$ cat config.mk
export PLATFORM = asap7
export DESIGN_NAME = reg_bank_write_arbiter
export DESIGN_NICKNAME = d
export VERILOG_FILES = /design/src/rtl/reg_bank_write_arbiter.sv
export SDC_FILE = /design/constraint.sdc
export NUM_CORES = 1
export LEC_CHECK = 0
export CORE_UTILIZATION = 30
export CORNER = TC
export CTS_BUF_LIST = BUFx16f_ASAP7_75t_R
export DETAILED_ROUTE_END_ITERATION = 16
export DONT_BUFFER_PORTS = 1
export PLACE_DENSITY_LB_ADDON = 0.15
export RECOVER_POWER = 25
export SYNTH_ARGS = -nofsm -noshare
export SYNTH_HDL_FRONTEND = slang
export SYNTH_SLANG_ARGS = --single-unit
$ cat constraint.sdc
# times in ps, capacitances in fF
create_clock -name clk -period 750 [get_ports clk]
set_input_delay 150 -clock clk [delete_from_list [all_inputs] [get_ports clk]]
set_output_delay 150 -clock clk [all_outputs]
set_load 5 [all_outputs]
$ cat src/rtl/reg_bank_write_arbiter.sv
// reg_bank_write_arbiter
//   Round-robin arbiter sharing the write port of a DEPTH x WIDTH register bank
//   among N_REQ requesters. One accept per cycle over valid/ready. The accepted
//   request becomes a registered one-hot write enable plus write data one cycle later.
//   An accepted request whose address is out of range produces an err pulse and no write.
// Optional feature: `define REG_ARB_LOCK_EN adds req_lock and a LOCK state in which
//   the lock owner keeps the grant until it releases the lock or withdraws its request.
// Ports:
//   clk        clock, rising edge
//   reset      asynchronous active-low reset
//   req_valid  per-requester request valid            [N_REQ]
//   req_addr   per-requester register address         [N_REQ*AW]
//   req_data   per-requester write data               [N_REQ*WIDTH]
//   req_lock   per-requester lock request (macro only) [N_REQ]
//   req_ready  one-hot grant, combinational           [N_REQ]
//   wr_en      one-hot register enable, registered    [DEPTH]
//   wr_data    write data, registered                 [WIDTH]
//   err        one-cycle pulse for an out-of-range accept
//   busy       any request pending or a write pulse in flight
module reg_bank_write_arbiter #(
  parameter int unsigned WIDTH = 8,
  parameter int unsigned DEPTH = 4,
  parameter int unsigned N_REQ = 3,
  parameter int unsigned AW    = (DEPTH > 1) ? $clog2(DEPTH) : 1
) (
  input  logic                   clk,
  input  logic                   reset,
  input  logic [N_REQ-1:0]       req_valid,
  input  logic [N_REQ*AW-1:0]    req_addr,
  input  logic [N_REQ*WIDTH-1:0] req_data,
`ifdef REG_ARB_LOCK_EN
  input  logic [N_REQ-1:0]       req_lock,
`endif
  output logic [N_REQ-1:0]       req_ready,
  output logic [DEPTH-1:0]       wr_en,
  output logic [WIDTH-1:0]       wr_data,
  output logic                   err,
  output logic                   busy
);

  localparam int unsigned PW = (N_REQ > 1) ? $clog2(N_REQ) : 1;

  localparam logic [1:0] IDLE  = 2'd0;
  localparam logic [1:0] GRANT = 2'd1;
`ifdef REG_ARB_LOCK_EN
  localparam logic [1:0] LOCK  = 2'd2;
`endif

  logic [1:0]       state_q, state_d;
  logic [PW-1:0]    rr_ptr_q, rr_ptr_d;
  logic [PW-1:0]    grant_idx;
  logic             grant_any;
  logic [PW-1:0]    nxt_ptr;
  logic [AW-1:0]    sel_addr;
  logic [WIDTH-1:0] sel_data;
  logic [DEPTH-1:0] wr_en_d;
  logic [WIDTH-1:0] wr_data_d;
  logic             err_d;
  int unsigned      idx;
`ifdef REG_ARB_LOCK_EN
  logic [PW-1:0]    lock_owner_q, lock_owner_d;
  logic [PW-1:0]    owner_nxt;
`endif

  // Arbitration: first valid requester at or after rr_ptr, wrapping; lock owner only in LOCK.
  always_comb begin
    req_ready = '0;
    grant_idx = '0;
    grant_any = 1'b0;
    idx       = 0;
    if (reset) begin
`ifdef REG_ARB_LOCK_EN
      if (state_q == LOCK) begin
        if (req_valid[lock_owner_q]) begin
          grant_idx = lock_owner_q;
          grant_any = 1'b1;
        end
      end else
`endif
      begin
        for (int unsigned k = 0; k < N_REQ; k++) begin
          idx = 32'(rr_ptr_q) + k;
          if (idx >= N_REQ) idx = idx - N_REQ;
          if (!grant_any && req_valid[PW'(idx)]) begin
            grant_any = 1'b1;
            grant_idx = PW'(idx);
          end
        end
      end
      if (grant_any) req_ready[grant_idx] = 1'b1;
    end
  end

  // Payload mux for the granted requester.
  always_comb begin
    sel_addr = '0;
    sel_data = '0;
    for (int unsigned i = 0; i < N_REQ; i++) begin
      if (grant_idx == PW'(i)) begin
        sel_addr = req_addr[i*AW +: AW];
        sel_data = req_data[i*WIDTH +: WIDTH];
      end
    end
  end

  assign nxt_ptr = (grant_idx == PW'(N_REQ-1)) ? '0 : grant_idx + PW'(1);
`ifdef REG_ARB_LOCK_EN
  assign owner_nxt = (lock_owner_q == PW'(N_REQ-1)) ? '0 : lock_owner_q + PW'(1);
`endif

  assign busy = (|req_valid) | (|wr_en);

  // Next state, pointer and registered bank outputs.
  always_comb begin
    state_d   = state_q;
    rr_ptr_d  = rr_ptr_q;
    wr_en_d   = '0;
    wr_data_d = wr_data;
    err_d     = 1'b0;
`ifdef REG_ARB_LOCK_EN
    lock_owner_d = lock_owner_q;
`endif

    if (grant_any) begin
      if (32'(sel_addr) < DEPTH) begin
        wr_en_d   = DEPTH'(1) << sel_addr;
        wr_data_d = sel_data;
      end else begin
        err_d = 1'b1;
      end
    end

`ifdef REG_ARB_LOCK_EN
    if (state_q == LOCK) begin
      // Pointer stays frozen while locked; release resumes after the owner.
      if (!req_valid[lock_owner_q]) begin
        rr_ptr_d = owner_nxt;
        state_d  = (|req_valid) ? GRANT : IDLE;
      end else if (grant_any && !req_lock[grant_idx]) begin
        rr_ptr_d = nxt_ptr;
        state_d  = GRANT;
      end
    end else if (grant_any && req_lock[grant_idx]) begin
      state_d      = LOCK;
      lock_owner_d = grant_idx;
    end else
`endif
    begin
      if (grant_any) rr_ptr_d = nxt_ptr;
      case (state_q)
        IDLE:    if (|req_valid)  state_d = GRANT;
        GRANT:   if (!(|req_valid)) state_d = IDLE;
        default: state_d = IDLE;
      endcase
    end
  end

  // State and output registers.
  always_ff @(posedge clk or negedge reset) begin
    if (!reset) begin
      state_q  <= IDLE;
      rr_ptr_q <= '0;
      wr_en    <= '0;
      wr_data  <= '0;
      err      <= 1'b0;
`ifdef REG_ARB_LOCK_EN
      lock_owner_q <= '0;
`endif
    end else begin
      state_q  <= state_d;
      rr_ptr_q <= rr_ptr_d;
      wr_en    <= wr_en_d;
      wr_data  <= wr_data_d;
      err      <= err_d;
`ifdef REG_ARB_LOCK_EN
      lock_owner_q <= lock_owner_d;
`endif
    end
  end

endmodule

## After elaboration in Yosys (flattened, before gate mapping)

Index checks and enable logic that the tools add are counted.

- $add $sub $neg: 6
- Order comparisons: 8
- Equality and inequality tests: 2
- Shifts and indexed selects: 1
- Multiplexer cells: 36
- Bitwise logic cells: 1
- Reductions and logical operators: 8

Operators with widths:

| operator | number |
|---|---|
| $mux W2 | 15 |
| $mux W8 | 3 |
| $lt A2 B3 Y1 const B | 4 |
| $mux W1 | 11 |
| $bmux W1 S2 | 3 |
| $ge A3 B2 Y1 const B | 2 |
| $mux W3 | 2 |
| $sub A2 B2 Y2 const B | 3 |
| $mux W4 | 1 |
| $reduce_or A4 Y1 | 1 |
| $shl A1 B2 Y4 const A | 1 |
| $add A2 B1 Y3 const B | 1 |
| $add A2 B2 Y3 const B | 1 |
| $logic_and A1 B1 Y1 | 3 |
| $reduce_or A3 Y1 | 1 |
| $add A2 B1 Y2 const B | 1 |
| $demux W1 S2 | 1 |
| $eq A2 B1 Y1 const B | 1 |
| $eq A2 B2 Y1 const B | 1 |
| $ge A2 B1 Y1 const B | 1 |
| $ge A2 B2 Y1 const B | 1 |
| $logic_not A1 Y1 | 2 |
| $logic_not A2 Y1 | 1 |
| $or A1 B1 Y1 | 1 |

- Bits in registers: 14
- Input bits: 35
- Output and inout bits: 17

## Depth between registers and ports, before layout

Gate-level depths: netlist of the first run.

- Word-level depth: 22
- Depth in mapped cells: 7
- Gate-level depth less buffers: 5

## Worst setup path after synthesis of the first run

Ideal clock, no wire load.

- Path kind: input -> output
- Start point: in req_valid[1]
- End point: out req_ready[2]
- Data arrival time: 304.8 ps
- Required time: 600.0 ps
- Path slack: 295.2 ps
- Stages on the path: 6
- Cells stage by stage: BUFx2 -> INVx1 -> AND3x1 -> OAI21x1 -> BUFx2 -> INVx1

- Longest elaborated chain between the ends: 18

RTL lines:

| what | RTL line | text |
|---|---|---|
| start: declaration | 28 | `input logic [N_REQ-1:0] req_valid,` |
| $bmux W1 S2 | 84 | `if (!grant_any && req_valid[PW'(idx)]) begin` |
| $mux W1 (implied by the code) | 84 |  |
| $mux W1 | 84 |  |
| $mux W1 | 71 | `if (reset) begin` |
| $logic_not A1 Y1 | 84 |  |
| $logic_and A1 B1 Y1 | 84 |  |
| $mux W1 | 84 |  |
| $mux W1 | 71 |  |
| [2 not listed] | -- |  |
| $mux W2 | 84 |  |
| $mux W2 | 71 |  |
| $lt A2 B3 Y1 (implied by the code) or $ge A2 B1 Y1 (tied branches) | 90 | `if (grant_any) req_ready[grant_idx] = 1'b1;` |
| $logic_and A1 B1 Y1 (implied by the code) | 90 |  |
| $mux W1 (implied by the code) | 90 |  |
| $demux W1 S2 | 90 |  |
| $mux W3 (*) | 90 |  |
| $mux W3 (*) | 71 |  |
| end: declaration | 34 | `output logic [N_REQ-1:0] req_ready,` |

Mark *: on every way between the ends. The rest lies on a longest branch, timed or not. The select of a mux whose other input is x is not followed.

## Worst setup path in the final report of the first run

- Start point: in req_valid[0]
- End point: out req_ready[1]

Same word-level chain as after synthesis.

==> impl_metrics.json, run 1 <==
{
  "fmax_mhz": 2200,
  "pwr_density_cell_mw_per_mm2": 5350,
  "cts_tree": "built",
  "crit_buf_inv": 1,
  "grt_pass1_vias": 1012,
  "ant_nets": 0,
  "max_stage_delay_ps": 72,
  "hp-class": "in2async",
  "drt-vias-per-instance": 5.80,
  "path_class": "in2out",
  "fillers": 254,
  "cts_setup_buffers": 0,
  "totalPowerFinal_uw": 87.4,
  "avgSynthCellArea_um2": 0.128,
  "yosysSeqAreaShare_pct": 37.6,
  "slew_viol_final": 0,
  "area_growth_pct": 15.9,
  "tightestPinTransition_ps": 117,
  "synth.cell_area_um2": 14.1,
  "crit_path_top_delay_cell": "INVx1",
  "fin_crit_sh_pct": 60.5,
  "cts.reportedPaths.clkPinSlew_ps": 9,
  "finalSetupViolations": 0,
  "cts_buffer_depth": 2,
  "grt_use_total_pct": 5.13,
  "yosysTopAreaCell": "DFFASRHQNx1",
  "dpl.cell_count": 165,
  "dieArea_um2": 78.4,
  "crit-reg2reg-launch": "rr_ptr_q[1]",
  "rsz0062_at_grt": "false",
  "synth-seq-cells": 14,
  "finalCriticalPeriod_ps": 454,
  "worst_path_dominant_cell_family": "compound AO/OA/AOI/OAI gates",
  "synth_cell_types": 27,
  "clock_latency_ps": 35,
  "cts_resized": 0,
  "coreArea_um2": 45.9,
  "start_util_pct": 30.7,
  "io_pins": 52,
  "h-tree-depth": 1,
  "maxSlewHeadroom_pct": 63.4,
  "status": "finished clean",
  "ys_warn_count": 1,
  "clock-root-buffer": "BUFx16f",
  "gp_congestion": 0.485,
  "wire_per_inst_um": 1.85,
  "final-hold-violation-count": 0,
  "drt_iter0_markers": 20,
  "drc": 0,
  "worstSetupStartpointType": "primary input",
  "required_ps": 600,
  "die_h_um": 8.86,
  "globalRoutem4Util_pct": 2.66,
  "crit_chain": "AO21x1, AO221x1, INVx1",
  "route.vias.total": 974,
  "port_buffers": 0,
  "cp_max_fo": 11,
  "cts_sinks": 14,
  "layout-drive-gt1-share_pct": 31.4,
  "synthFlopType": "DFFASRHQNx1",
  "grt_pass1_wl_um": 493,
  "setup_tns_ps": 0,
  "grt_overflow": 0,
  "stdcell_count": 168,
  "gr-usage-m3_pct": 8.82,
  "num_antenna_cells": 0,
  "max_cap_violations": 0,
  "fin_util_pct": 35.6,
  "die_w_um": 8.86,
  "hold_buffers": 0,
  "grt_util_m2_pct": 8.84,
  "hold_ws_ps": 90.7,
  "startpoint": "req_valid[0]",
  "arrival_ps": 304,
  "cp-end-kind": "output port",
  "synth.area.top_cells": "DFFASRHQNx1 38%, OA22x2 8.3%, AND2x2 6.8%, AO21x1 6.8%, INVx1 5.9%",
  "p_leak_nw": 10.1,
  "busiest_layer": "M2",
  "num_rows": 25,
  "synthArstFlopShare_pct": 100,
  "first_pass_iters": 4,
  "place_hpwl_um": 255,
  "synthCells": 110,
  "layout.nets": 155,
  "drt-total-wl_um": 311,
  "fin_worst_skew_ps": 1.05,
  "grt_max_degree": 22,
  "vdd_drop_max_v": 0.00101,
  "numCtsBuffers": 3,
  "rrSetupSlack_ps": 414,
  "synth_top_cell_area_share_pct": 37.6
}
==> through the flow <==
| stage | area, um^2 | worst slack (ps) |
|---|---|---|
| floorplan | 14.7 | 295 |
| global placement | 15.4 | 297 |
| detailed placement | 15.4 | 293 |
| CTS | 16.3 | 293 |
| global route | 16.3 | 287 |
| finish | 16.3 | 296 |
==> final timing paths <==
kind	end	depth (start not counted)
max	req_ready[1]	3
max reg2reg	wr_en[2]	5
min reg2reg	rr_ptr_q[0]	2
min in group clk	rr_ptr_q[0]	2
min	wr_data[5]	0
max in group asynchronous	wr_en[3]	0
==> sequential cells by signal, summed over array words and instances (netlist names) <==
register and count:
wr_data 8, rr_ptr_q 2, wr_en 4
==> placed cells by master, fill, tap and decap left out <==
cell         Yosys  layout
AO221x1          2       2
AO22x1           1       1
NAND2x1          4       4
AO22x2           1       1
AND4x1           2       2
OR3x1            3       3
DFFASRHQNx1     14      14
TIELOx1          1       1
OA21x2           8       8
INVx1           19      19
AOI221x1         1       1
NOR2x1           2       2
AO21x1          11      11
OA22x2           8       8
AND3x1           1       1
OA211x2          2       2
OAI22x1          1       1
AO32x1           1       1
BUFx16f          0       3
AND3x2           4       4
AND2x2          11      11
TIEHIx1          1      14
OAI21x1          2       2
OR5x1            1       1
AOI21x1          1       1
==> worst reg2reg max path, stage delays in order, from the launching register on <==
cell and delay [ps]:
DFFASRHQNx1 76, INVx1 29, AO221x1 60, INVx1 74
AO221x1 51, AND3x2 29
==> layout make-up <==
cell class / count / area [um^2] / share of cell area (%)
tie: 15 / 0.656 / 4.01
clock buffer: 3 / 0.962 / 5.89
inverter: 19 / 0.831 / 5.08
multi-input combinational: 67 / 7.13 / 43.6
tap: 50 / 1.46 / 8.92
sequential: 14 / 5.31 / 32.5
==> cell families (layout without fill, tap and decap cells) <==
group	Yosys count	after routing	share of synthesized area (%)
other cells	2	15	0.620
simple gates	28	28	18.2
compound gates	39	39	32.4
buf+inv	27	22	11.2
flops	14	14	37.6
==> where the power goes <==
part           internal [mW]  switching [mW]
registers             0.0227         0.00192
clock network         0.0276         0.00925
logic                 0.0103          0.0156
==> synthesized netlist by cell type, types with 2 or more instances <==
library cell / number
INVx1: 19
DFFASRHQNx1: 14
AND2x2: 11
AO21x1: 11
OA21x2: 8
OA22x2: 8
BUFx2: 5
AND3x2: 4
NAND2x1: 4
OR3x1: 3
AND4x1: 2
AO221x1: 2
BUFx6f: 2
NOR2x1: 2
OA211x2: 2
OAI21x1: 2
==> layer usage <==
metal,wire [um],share of wire [%]
M7,0,0
M6,0,0
M2,100,32
M5,49,16
M3,126,41
M4,34,11
(Power assumes the default switching activity.)
==> inputs of run 2 (changes only) <==
==> constraint.sdc (replaced) <==
# times in ps, capacitances in fF
create_clock -name clk -period 480 [get_ports clk]
set_input_delay 96 -clock clk [delete_from_list [all_inputs] [get_ports clk]]
set_output_delay 96 -clock clk [all_outputs]
set_load 5 [all_outputs]
==> run 2 against run 1 <==
Against the previous run:
- largest cell class unchanged
- combinational power increased by 58%
- routed wire length grew 1.3%
- highest routed layer unchanged
- worst hold slack worse by 54 ps
- cell area is 0.89% higher
- via count increased by 3.1%
- global-route usage grew 0.097 points
- first-iteration DRC count up 130%
- worst setup slack got worse by 190 ps
==> impl_metrics.json, run 2 (synthesis gave the netlist of run 1 again) <==
{
  "status": "finished clean",
  "worst_path_dominant_cell_family": "buffers and inverters",
  "multi_input_area_um2": 7.13,
  "reg2regPathDepth": 5,
  "cpMostUsedCell": "INVx1",
  "drt_iter0_markers": 45,
  "wl_m4_um": 36,
  "port_buffers": 0,
  "cts.reportedPaths.clkPinSlew_ps": 9,
  "wl_m2_um": 98,
  "tightestPinTransition_ps": 119,
  "r2r-end": "wr_en[3]",
  "num_antenna_cells": 0,
  "drt-total-wl_um": 315,
  "top_register": "wr_data",
  "clock-root-buffer": "BUFx16f",
  "grt_use_total_pct": 5.22,
  "layout-drive-gt1-share_pct": 32.5,
  "drt-vias-per-instance": 5.91,
  "place_hpwl_um": 257,
  "fin_worst_skew_ps": 1.14,
  "io_pins": 52,
  "crit_path_top_delay_cell": "DFFASRHQNx1",
  "crit-reg2reg-launch": "rr_ptr_q[1]",
  "grt_max_degree": 22,
  "required_ps": 384,
  "area_growth_pct": 17.0,
  "crit_chain": "INVx1, AO221x1, INVx1",
  "gp_congestion": 0.485,
  "busiest_layer": "M3",
  "layout_commonest_cell": "INVx1",
  "drc": 0,
  "first_pass_iters": 2,
  "fin_util_pct": 35.9,
  "crit_buf_inv": 2,
  "startpoint": "rr_ptr_q[1]",
  "cp_max_fo": 11,
  "setup_tns_ps": 0,
  "globalRoutem4Util_pct": 3.04,
  "finalSetupViolations": 0,
  "finalCriticalPeriod_ps": 372,
  "max_stage_delay_ps": 76,
  "worstSetupStartpointType": "flip-flop",
  "fin_crit_sh_pct": 77.5,
  "ant_nets": 0,
  "max_cap_violations": 0,
  "fmax_mhz": 2690,
  "rrSetupSlack_ps": 144,
  "h-tree-depth": 1,
  "cp-end-kind": "output port",
  "pwr_density_cell_mw_per_mm2": 8410,
  "layout_common_cells": "19 x INVx1, 14 x DFFASRHQNx1, 14 x TIEHIx1",
  "die_h_um": 8.86,
  "ff_latch_area_um2": 5.31,
  "cts_tree": "built",
  "path_class": "reg2out",
  "num_rows": 25,
  "cts_resized": 0,
  "grt_overflow": 0,
  "route.vias.total": 1004,
  "vdd_drop_max_v": 0.00274,
  "wire_per_inst_um": 1.85,
  "start_util_pct": 30.7,
  "layout.nets": 156,
  "dr_wl_m3_um": 136,
  "slew_viol_final": 0,
  "cts_buffer_depth": 2,
  "rsz0062_at_grt": "false",
  "hp-class": "in2async",
  "dieArea_um2": 78.4,
  "top_regs": "wr_data x8, wr_en x4, rr_ptr_q x2",
  "arrival_ps": 276,
  "grt_util_m2_pct": 8.72,
  "final-hold-violation-count": 0,
  "gr-usage-m3_pct": 9.43,
  "largest_reg_flops": 8,
  "cts_setup_buffers": 0,
  "hold_buffers": 0,
  "fillers": 250,
  "maxSlewHeadroom_pct": 62.9,
  "grt_pass1_wl_um": 489,
  "numCtsBuffers": 3,
  "cts_sinks": 14,
  "die_w_um": 8.86,
  "clock_latency_ps": 35,
  "p_leak_nw": 10.3,
  "coreArea_um2": 45.9,
  "grt_pass1_vias": 1014
}
==> run 2: how the worst max path moves through the flow <==
stage | cells after the start | to
2_1_floorplan | 6 | req_ready[2]
3_5_place_dp | 5 | wr_en[2]
5_1_grt | 3 | req_ready[1]
3_3_place_gp | 5 | wr_en[2]
6_report | 3 | req_ready[1]
4_1_cts | 3 | req_ready[1]
==> run 2: layout make-up <==
| class | instances | area share, % |
|---|---|---|
| tie | 15 | 3.98 |
| timing repair buffer | 1 | 0.531 |
| clock buffer | 3 | 5.84 |
| inverter | 19 | 5.04 |
| clock inverter | 1 | 0.354 |
| sequential | 14 | 32.2 |
| multi-input combinational | 67 | 43.2 |
| tap | 50 | 8.84 |
==> run 2: where the power goes <==
group / total, mW / internal [mW] / switching (mW) / leakage (nW)
clock network: 0.0593 / 0.0437 / 0.0156 / 1.59
registers: 0.0385 / 0.0355 / 0.00300 / 2.41
logic: 0.0408 / 0.0162 / 0.0246 / 6.29
==> run 2: layer usage <==
metal / share of wire (%) / up-vias
M3: 43 / 70
M2: 31 / 519
M7: 0 / -
M5: 14 / 0
M1: - / 380
M6: 0 / 0
M4: 11 / 35
==> run 2: metrics by stage <==
step,setup slack (ps),area [um^2],power (mW),std cells,hold WS (ps)
finish,108,16.5,0.139,170,37.1
global route,93.1,16.5,0.143,170,35.2
CTS,103,16.5,0.140,170,36.0
detailed placement,127,15.5,0.0800,166,75.2
global placement,133,15.5,0.0798,166,75.2
floorplan,133,14.7,0.0789,123,74.8
==> inputs of run 3 (changes only) <==
==> constraint.sdc (replaced) <==
# times in ps, capacitances in fF
create_clock -name clk -period 330 [get_ports clk]
set_input_delay 66 -clock clk [delete_from_list [all_inputs] [get_ports clk]]
set_output_delay 66 -clock clk [all_outputs]
set_load 5 [all_outputs]
==> run 3 against run 2 <==
Against the previous run:
- non-clock buffer count grew 2
- combinational power grew 48%
- worst setup slack lost 96 ps
- count of clock-buffer cells in the layout is the same
- routed wire length grew 1.3%
==> impl_metrics.json, run 3 (synthesis gave the netlist of run 1 again) <==
{
  "p_int_uw": 139,
  "drt_iter0_markers": 29,
  "drc": 0,
  "status": "finished clean",
  "p_leak_nw": 10.5,
  "crit_buf_inv": 2,
  "drt-vias-per-instance": 5.95,
  "slew_viol_final": 0,
  "layout_commonest_cell": "INVx1",
  "dpl.cell_count": 168,
  "setup_tns_ps": 0,
  "rsz0062_at_grt": "false",
  "max_cap_violations": 0,
  "route.vias.total": 1018,
  "grt_overflow": 0,
  "p_sw_uw": 60.9,
  "cts_resized": 0,
  "finalCriticalPeriod_ps": 318,
  "stdcell_count": 171,
  "finalSetupViolations": 0,
  "clock_latency_ps": 35,
  "sequentialPowerShare_pct": 28.1,
  "design_area_um2": 16.6,
  "start_util_pct": 30.7,
  "worst_path_dominant_cell_family": "buffers and inverters",
  "clkPwrFrac_pct": 41.7,
  "cts.reportedPaths.clkPinSlew_ps": 8,
  "layout.nets": 158,
  "crit_chain": "INVx1, AND3x1, OAI21x1, INVx1",
  "fmax_mhz": 3150,
  "cpMostUsedCell": "INVx1",
  "layout-drive-gt1-share_pct": 33.1,
  "port_buffers": 0,
  "top_regs": "wr_data x8, wr_en x4, rr_ptr_q x2",
  "grt_pass1_vias": 1070,
  "pwr_density_cell_mw_per_mm2": 12000,
  "num_rows": 25,
  "die_w_um": 8.86,
  "cp_max_fo": 9,
  "h-tree-depth": 1,
  "hold_buffers": 0,
  "required_ps": 264,
  "clock-root-buffer": "BUFx16f",
  "cts_buffer_depth": 2,
  "worstSetupStartpointType": "flip-flop",
  "cts_tree": "built",
  "comb_power_share_pct": 30.3,
  "reg2regPathDepth": 6,
  "die_h_um": 8.86,
  "path_class": "reg2out",
  "fin_worst_skew_ps": 0.716,
  "numCtsBuffers": 3,
  "layout_common_cells": "19 x INVx1, 14 x DFFASRHQNx1, 14 x TIEHIx1",
  "drt-total-wl_um": 319,
  "grt_pass1_wl_um": 492,
  "r2r-end": "wr_en[3]",
  "totalPowerFinal_uw": 200,
  "fin_crit_sh_pct": 96.3,
  "maxSlewHeadroom_pct": 76.4,
  "hold_ws_ps": 7.53,
  "io_pins": 52,
  "coreArea_um2": 45.9,
  "dpl_cell_area_um2": 15.6,
  "grt_use_total_pct": 5.23,
  "vdd_drop_max_v": 0.00256,
  "top_register": "wr_data",
  "max_stage_delay_ps": 72,
  "place_hpwl_um": 255,
  "dieArea_um2": 78.4,
  "final-hold-violation-count": 0,
  "cts_sinks": 14,
  "wire_per_inst_um": 1.87,
  "grt_max_degree": 22,
  "cts_setup_buffers": 0,
  "largest_reg_flops": 8,
  "num_antenna_cells": 0,
  "switching_share_pct": 30.5,
  "tightestPinTransition_ps": 75.4,
  "area_growth_pct": 17.8,
  "startpoint": "rr_ptr_q[0]",
  "ant_nets": 0,
  "hp-class": "in2async",
  "gp_congestion": 0.483,
  "cp-end-kind": "output port",
  "rrSetupSlack_ps": 51,
  "crit-reg2reg-launch": "rr_ptr_q[1]",
  "arrival_ps": 252,
  "first_pass_iters": 2,
  "crit_path_top_delay_cell": "DFFASRHQNx1"
}
## run 3: cell types whose count changed in the layout (fill, tap and decap cells not counted), sizes merged
cell / delta
INV: -1
BUF: +2
## run 3: how the worst max path moves through the flow
stage | cells past startpoint | slack (ps) | end
after floorplan | 6 | 43 | req_ready[2]
after global placement | 4 | 54 | req_ready[1]
after detailed placement | 4 | 51 | req_ready[2]
after CTS | 4 | 12 | req_ready[2]
after global routing | 4 | 0.6 | req_ready[2]
final | 4 | 12 | req_ready[2]
## run 3: power by group through the flow
| stage | Sequential, mW | Combinational [mW] | Clock (mW) |
|---|---|---|---|
| 6_report | 0.0560 | 0.0604 | 0.0832 |
| 5_1_grt | 0.0564 | 0.0634 | 0.0857 |
| 4_1_cts | 0.0560 | 0.0608 | 0.0844 |
| 3_5_place_dp | 0.0565 | 0.0607 | 0 |
| 3_3_place_gp | 0.0565 | 0.0605 | 0 |
| 2_1_floorplan | 0.0561 | 0.0588 | 0 |
## run 3: cell type report
class | count | area, um^2
repair buffers | 3 | 0.262
fillers | 249 | 29.3
inverters | 19 | 0.831
tie cells | 15 | 0.656
flip-flops and latches | 14 | 5.31
multi-input cells | 67 | 7.13
clock buffers | 3 | 0.962
well taps | 50 | 1.46
## run 3: stage by stage
step           setup WS, ps  util, %
2_1_floorplan          43.2        -
3_3_place_gp           54.2     34.1
3_5_place_dp           51.2     34.1
4_1_cts                11.6     36.2
5_1_grt               0.615     36.2
6_report               12.1     36.2
## run 3: routing by layer
layer	global-route usage [%]	up-vias	routed length, um
M7	0	-	0
M1	-	383	-
M5	5.13	2	47
M4	2.93	40	38
M2	8.90	513	101
M6	0	0	0
M3	9.18	80	131
## run 3: worst register-to-register path, delay by kind of cell, from the launching register on
| family | cells | stage delay [ps] |
|---|---|---|
| buffers and inverters | 2 | 63 |
| AO/OA/AOI/OAI | 2 | 63 |
| AND/OR/NAND/NOR | 2 | 56 |
| flip-flops | 1 | 79 |
